`src/rtl/fsm_proc_pkg.sv`:
```
// Shared encodings for the FSM processor: main-FSM state codes, step controller states, default widths.
package fsm_proc_pkg;

  localparam int CNT_W_DEF    = 4;
  localparam int STATE_W_DEF  = 3;
  localparam int OP_W_DEF     = 2;
  localparam int DEF_TERM_DEF = 3;

  localparam logic [2:0] ST_FETCH = 3'd0;
  localparam logic [2:0] ST_EXEC  = 3'd3;
  localparam logic [2:0] ST_CMP   = 3'd4;

  typedef enum logic [1:0] {
    CS_IDLE = 2'd0,
    CS_RUN  = 2'd1,
    CS_DONE = 2'd2
  } ctl_t;

endpackage

```
`src/rtl/term_regfile.sv`:
```
// Per-opcode terminal count registers; write lands at the clock edge, read is combinational.
// No backpressure: a write is always accepted, and a same-cycle read of that index returns the old value.
module term_regfile
  import fsm_proc_pkg::*;
#(
  parameter int CNT_W    = CNT_W_DEF,
  parameter int OP_W     = OP_W_DEF,
  parameter int DEF_TERM = DEF_TERM_DEF
) (
  input  logic             clk,
  input  logic             rst,
  input  logic             wr_en,
  input  logic [OP_W-1:0]  wr_idx,
  input  logic [CNT_W-1:0] wr_dat,
  input  logic [OP_W-1:0]  rd_idx,
  output logic [CNT_W-1:0] rd_dat
);

  logic [CNT_W-1:0] regs [2**OP_W];

  always_ff @(posedge clk or posedge rst) begin
    if (rst) begin
      for (int i = 0; i < 2**OP_W; i++) regs[i] <= CNT_W'(DEF_TERM);
    end else if (wr_en) begin
      regs[wr_idx] <= wr_dat;
    end
  end

  assign rd_dat = regs[rd_idx];

endmodule

```
`src/rtl/step_counter.sv`:
```
// Micro-step counter beside the main FSM: runs from ST_EXEC until it reaches term[op_q], or until a fetch or cmp hit aborts it.
// done appears 1 cycle after the terminal step and is held until done_ack; steps outside RUN are dropped.
module step_counter
  import fsm_proc_pkg::*;
#(
  parameter int CNT_W    = CNT_W_DEF,
  parameter int STATE_W  = STATE_W_DEF,
  parameter int OP_W     = OP_W_DEF,
  parameter int DEF_TERM = DEF_TERM_DEF
) (
  input  logic               clk,
  input  logic               rst,
  input  logic [STATE_W-1:0] state,
  input  logic [OP_W-1:0]    opcode,
  input  logic               cmp,
  input  logic               step,
  input  logic               cfg_we,
  input  logic [OP_W-1:0]    cfg_op,
  input  logic [CNT_W-1:0]   cfg_term,
  input  logic               done_ack,
  output logic [CNT_W-1:0]   count,
  output logic               busy,
  output logic               done,
  output logic               cnt_rst
);

  ctl_t             ctl;
  logic [OP_W-1:0]  op_q;
  logic [CNT_W-1:0] term_cur;
  logic             abort;
  logic             early;
  logic             at_term;

  term_regfile #(
    .CNT_W   (CNT_W),
    .OP_W    (OP_W),
    .DEF_TERM(DEF_TERM)
  ) u_term (
    .clk   (clk),
    .rst   (rst),
    .wr_en (cfg_we),
    .wr_idx(cfg_op),
    .wr_dat(cfg_term),
    .rd_idx(op_q),
    .rd_dat(term_cur)
  );

  // >= rather than == so a term lowered mid-run still terminates, and count can never wrap.
  assign abort   = (state == STATE_W'(ST_FETCH));
  assign early   = (state == STATE_W'(ST_CMP)) && cmp;
  assign at_term = step && (count >= term_cur);
  assign cnt_rst = (ctl == CS_RUN) && (abort || early || at_term);

  always_ff @(posedge clk or posedge rst) begin
    if (rst) begin
      ctl   <= CS_IDLE;
      count <= '0;
      op_q  <= '0;
      busy  <= 1'b0;
      done  <= 1'b0;
    end else begin
      case (ctl)
        CS_IDLE: begin
          count <= '0;
          if (state == STATE_W'(ST_EXEC)) begin
            ctl  <= CS_RUN;
            op_q <= opcode;
            busy <= 1'b1;
          end
        end
        CS_RUN: begin
          if (abort || early) begin
            ctl   <= CS_IDLE;
            count <= '0;
            busy  <= 1'b0;
          end else if (at_term) begin
            ctl   <= CS_DONE;
            count <= '0;
            done  <= 1'b1;
          end else if (step) begin
            count <= count + CNT_W'(1);
          end
        end
        CS_DONE: begin
          count <= '0;
          if (done_ack) begin
            ctl  <= CS_IDLE;
            busy <= 1'b0;
            done <= 1'b0;
          end
        end
        default: begin
          ctl   <= CS_IDLE;
          count <= '0;
          busy  <= 1'b0;
          done  <= 1'b0;
        end
      endcase
    end
  end

endmodule
```
`config.mk`:
```
export PLATFORM = ihp-sg13g2
export DESIGN_NAME = step_counter
export DESIGN_NICKNAME = d
export VERILOG_FILES = /design/src/rtl/fsm_proc_pkg.sv /design/src/rtl/term_regfile.sv /design/src/rtl/step_counter.sv
export SDC_FILE = /design/constraint.sdc
export NUM_CORES = 1
export LEC_CHECK = 0
export BUFFER_PORTS_ARGS = -buffer_cell sg13g2_buf_2
export CORE_MARGIN = 25
export CORE_UTILIZATION = 25
export DETAILED_ROUTE_END_ITERATION = 8
export GPL_TIMING_DRIVEN = 0
export SETUP_SLACK_MARGIN = 0.5
export SLEW_MARGIN = 20
export SYNTH_ARGS = -nofsm -noshare
export SYNTH_HDL_FRONTEND = slang
export SYNTH_SLANG_ARGS = --single-unit
```
`constraint.sdc`:
```
create_clock -name clk -period 3.2 [get_ports clk]
set_input_delay 0.48 -clock clk [delete_from_list [all_inputs] [get_ports clk]]
set_output_delay 0.48 -clock clk [all_outputs]
set_load 0.005 [all_outputs]
```
==> metrics.md <==
| Metric | Value |
|---|---|
| Cell leakage power | ~450 nW |
| Sequential fraction of the synthesis area | 50.87% |
| Reg2Reg Setup Slack | 1.89 ns |
| Core Box Area | 9765 sq um |
| Synth area leaders | dfrbpq_1 (51%), mux2_1 (8.7%), mux2_2 (4.8%) |
| CP required | roughly 2.7 ns |
| WP data arrival | 1.32 ns |
| Routed Metal4 length | 16 um |
| Crit path from | op_q[1] |
| Placed Area | roughly 2800 sq um |
| Sw Share | between 20% and 30% |
| GR Util Metal3 | 4.738% |
| Fraction of layout cells with a size suffix above 1 | 22.94% |
| Total power | 1.020 mW |
| Metal2 usage | 6.212% |
| Antenna Nets Post-Route | 0 |
| TritonCTS clock tree | built |
| Yosys cell types | 29 |
| Setup WS post-layout | 1.396 ns |
| Setup_tns | 0 ns |
| Inst Count DP | 163 |
| Yosys warnings | 1 |
| Worst-Skew Late Latency | between 0.15 and 0.2 ns |
| Commonest non-fill, non-tap cells in the layout | dfrbpq_1 (26), buf_2 (24), nand2_1 (14) |
| Critical R2R Launch | op_q[1] |
| Largest stage delay on the critical path | 0.19 ns |
| WL Metal2 | 2186 um |
| Share of the synthesized area in the top cell type | 50.87% |
| Register area | 1274 sq um |
| Routed vias | ~1,000 |
| Most common cell after layout, fill and taps aside | dfrbpq_1 |
| Path depth of the worst reg2reg path | 7 |
| N_taps | 0 |
| Cell Area, Synth | between 2000 and 3000 sq um |
| Worst Path Max Fanout | 8 |
| Die width | 150.1 um |
| Number of gates resized after CTS | 0 |
| Total die area | 22,520 sq um |
| Final Cell Area | around 2800 sq um |
| Fmax | 554.5 MHz |
| Iteration-0 DRC Markers | 20 |
| Unrepaired setup endpoints after global routing | false |
| Clk slew on worst S/H paths | about 0.05 ns |
| Drc violations | 0 |
| Cts hold-fix bufs | 0 |
| # IOs | 24 |
| Antenna violations before repair | 0 |
| Synthesis-stage register bit count | 26 |
| DIE HEIGHT | between 150 and 200 um |
| CP Capture Point | cnt_rst |
| Max-capacitance violation count | 0 |
| Min Clock Period, post-route | ~1.8 ns |
| Share of power burned in registers | 56.2% |
| Crit Path Category | flip-flop to output port |
| Per-cell routed wire length | 25.21 um |
| Grt peak-use layer | Metal2 |
| Int Power | 0.7790 mW |
| Clock net sink count | 26 |
| Crit path buffers/inverters | 3 |
| Starting Density | 25.64% |
| Slowest cell on crit path | dfrbpq_1 |
| Fillers | roughly 660 |
| Metal4 track demand over resource | 0% |
| Num rows | 26 |
| Power per cell area | around 360 nW/um^2 |
| Gpl congestion | a little over 0.5 |
| Hold Violations, Final | 0 |
| VDD IR-drop max | about 0.0023 V |
| Final Skew | 0.005105 ns |
| CP Capture Type | output port |
| Combinational power share | between 30% and 40% |
| PortBufs | 23 |
| Post-CTS Setup Bufs | 0 |
| Post-Syn Nets | about 150 |
| DRT Wirelength | 4285 um |
| ANT cells | 0 |
| Area grow syn2layout | 13.41% |
| HP Class | flip-flop to flip-flop |
| Startpoint types | flip-flop |
| Slew HR | 82.28% |
| Post-layout util | 29.08% |
| Crit path max-delay family | buffers and inverters |
| Total track usage | between 2 and 3% |
| Detail Placement HPWL | 3420 um |
| Max-fanout violation count | 0 |
| Avg Vias per Cell | 5.976 |
| Cell Count, Final, Fillers Out | 170 |
| Clk buf depth | 2 |
| Crit-path cells | buf_2 > buf_1 > nor2b_1 > a22oi_1 > and3_1 > a22oi_1 > a21oi_1 > buf_2 |
| Final Max Slew Viols | 0 |
| H-tree depth | 2 |
| Syn Area/Cell | 18.69 sq um |
| Multi-input gate area | 1127 sq um |
| Placement Setup Slack | ~1.6 ns |
| Top FF cell, synth | dfrbpq_1 |
| Worst r2r dst | count[2] |
| Global route total overflow | 0 |
| WP depth | 8 |
| Final nets | ~190 |
| Tcrit/Tclk final | 56.36% |
| Clock power frac | 12.6% |
| Psw | roughly 0.24 mW |
| Status | finished clean |
| Vias in the first global route | between 1,000 and 1,500 |
| CTS Buf Count | 5 |
| Drt pass-1 iters | 4 |
| Hold_ws | a little under 0.3 ns |
| Worst Max-Slew Pin Slew | 0.4444 ns |
| Endpoints failing setup | 0 |
| Area leader, netlist | dfrbpq_1 |
| Pin count of the biggest net entering global routing | 9 |
| Detail Route Metal3 WL | 2081 um |
| First-pass GRT wire length | 6516 um |
| Gate Count Post-Synth | 134 |
| CTS root buf | buf_4 |
synthesized netlist by cell type (all sizes together), types with 3 or more instances:
library cell  count
a21oi             8
nor3              3
xnor2             3
inv               5
nand2b            6
and2              5
a22oi             3
mux2             18
buf               5
nand3             3
nor2b             3
nor2              7
dfrbpq           26
nand3b            3
nand2            14
o21ai            12
cell type report:
| cell class | instances | area share, % |
|---|---|---|
| timing repair buffer | 29 | 8.882 |
| multi-input combinational | 98 | 39.68 |
| sequential | 26 | 44.86 |
| inverter | 5 | 0.9585 |
| clock inverter | 2 | 0.3834 |
| buffer | 5 | 2.684 |
| clock buffer | 5 | 2.556 |
power by group through the flow:
| stage | clock network (mW) | registers [mW] | logic, mW |
|---|---|---|---|
| 2_1_floorplan | 0 | 0.575 | 0.245 |
| 3_3_place_gp | 0 | 0.583 | 0.307 |
| 3_5_place_dp | 0 | 0.580 | 0.322 |
| 4_1_cts | 0.132 | 0.574 | 0.324 |
| 5_1_grt | 0.146 | 0.580 | 0.357 |
| 6_report | 0.129 | 0.573 | 0.319 |
registers in the layout, indices dropped and copies added, names as in the netlist:
name         cells
busy             1
count            4
ctl              2
done             1
op_q             2
u_term.regs     16
layer usage:
layer | vias up | share of wire [%]
Metal5 | - | 0
Metal2 | 449 | 51
Metal4 | 0 | 0.37
Metal1 | 564 | -
Metal3 | 3 | 49
cells by family after synthesis:
group	synth area share, %
xor gates and xnor gates	1.739
and+or+nand+nor	17.32
muxes	15.00
AOI/OAI and AO/OA	10.94
DFF	50.87
buffers and inverters	4.131
tightest hold or removal path: cells and delay by family, from the launching register on:
kind	cells	cell delay, ns
AND/OR/NAND/NOR	1	0.04
AO/OA/AOI/OAI	1	0.04
flip-flops	1	0.18
how the worst min path moves through the flow:
| stage | start | end | depth (start not counted) |
|---|---|---|---|
| 4_1_cts | u_term.regs[8] | u_term.regs[8] | 2 |
| 6_report | u_term.regs[4] | u_term.regs[4] | 2 |
| 5_1_grt | u_term.regs[4] | u_term.regs[4] | 2 |
| 3_3_place_gp | u_term.regs[4] | u_term.regs[4] | 2 |
| 2_1_floorplan | u_term.regs[4] | u_term.regs[4] | 2 |
| 3_5_place_dp | u_term.regs[8] | u_term.regs[8] | 2 |
Note: power is estimated with default switching activity, not from simulation.
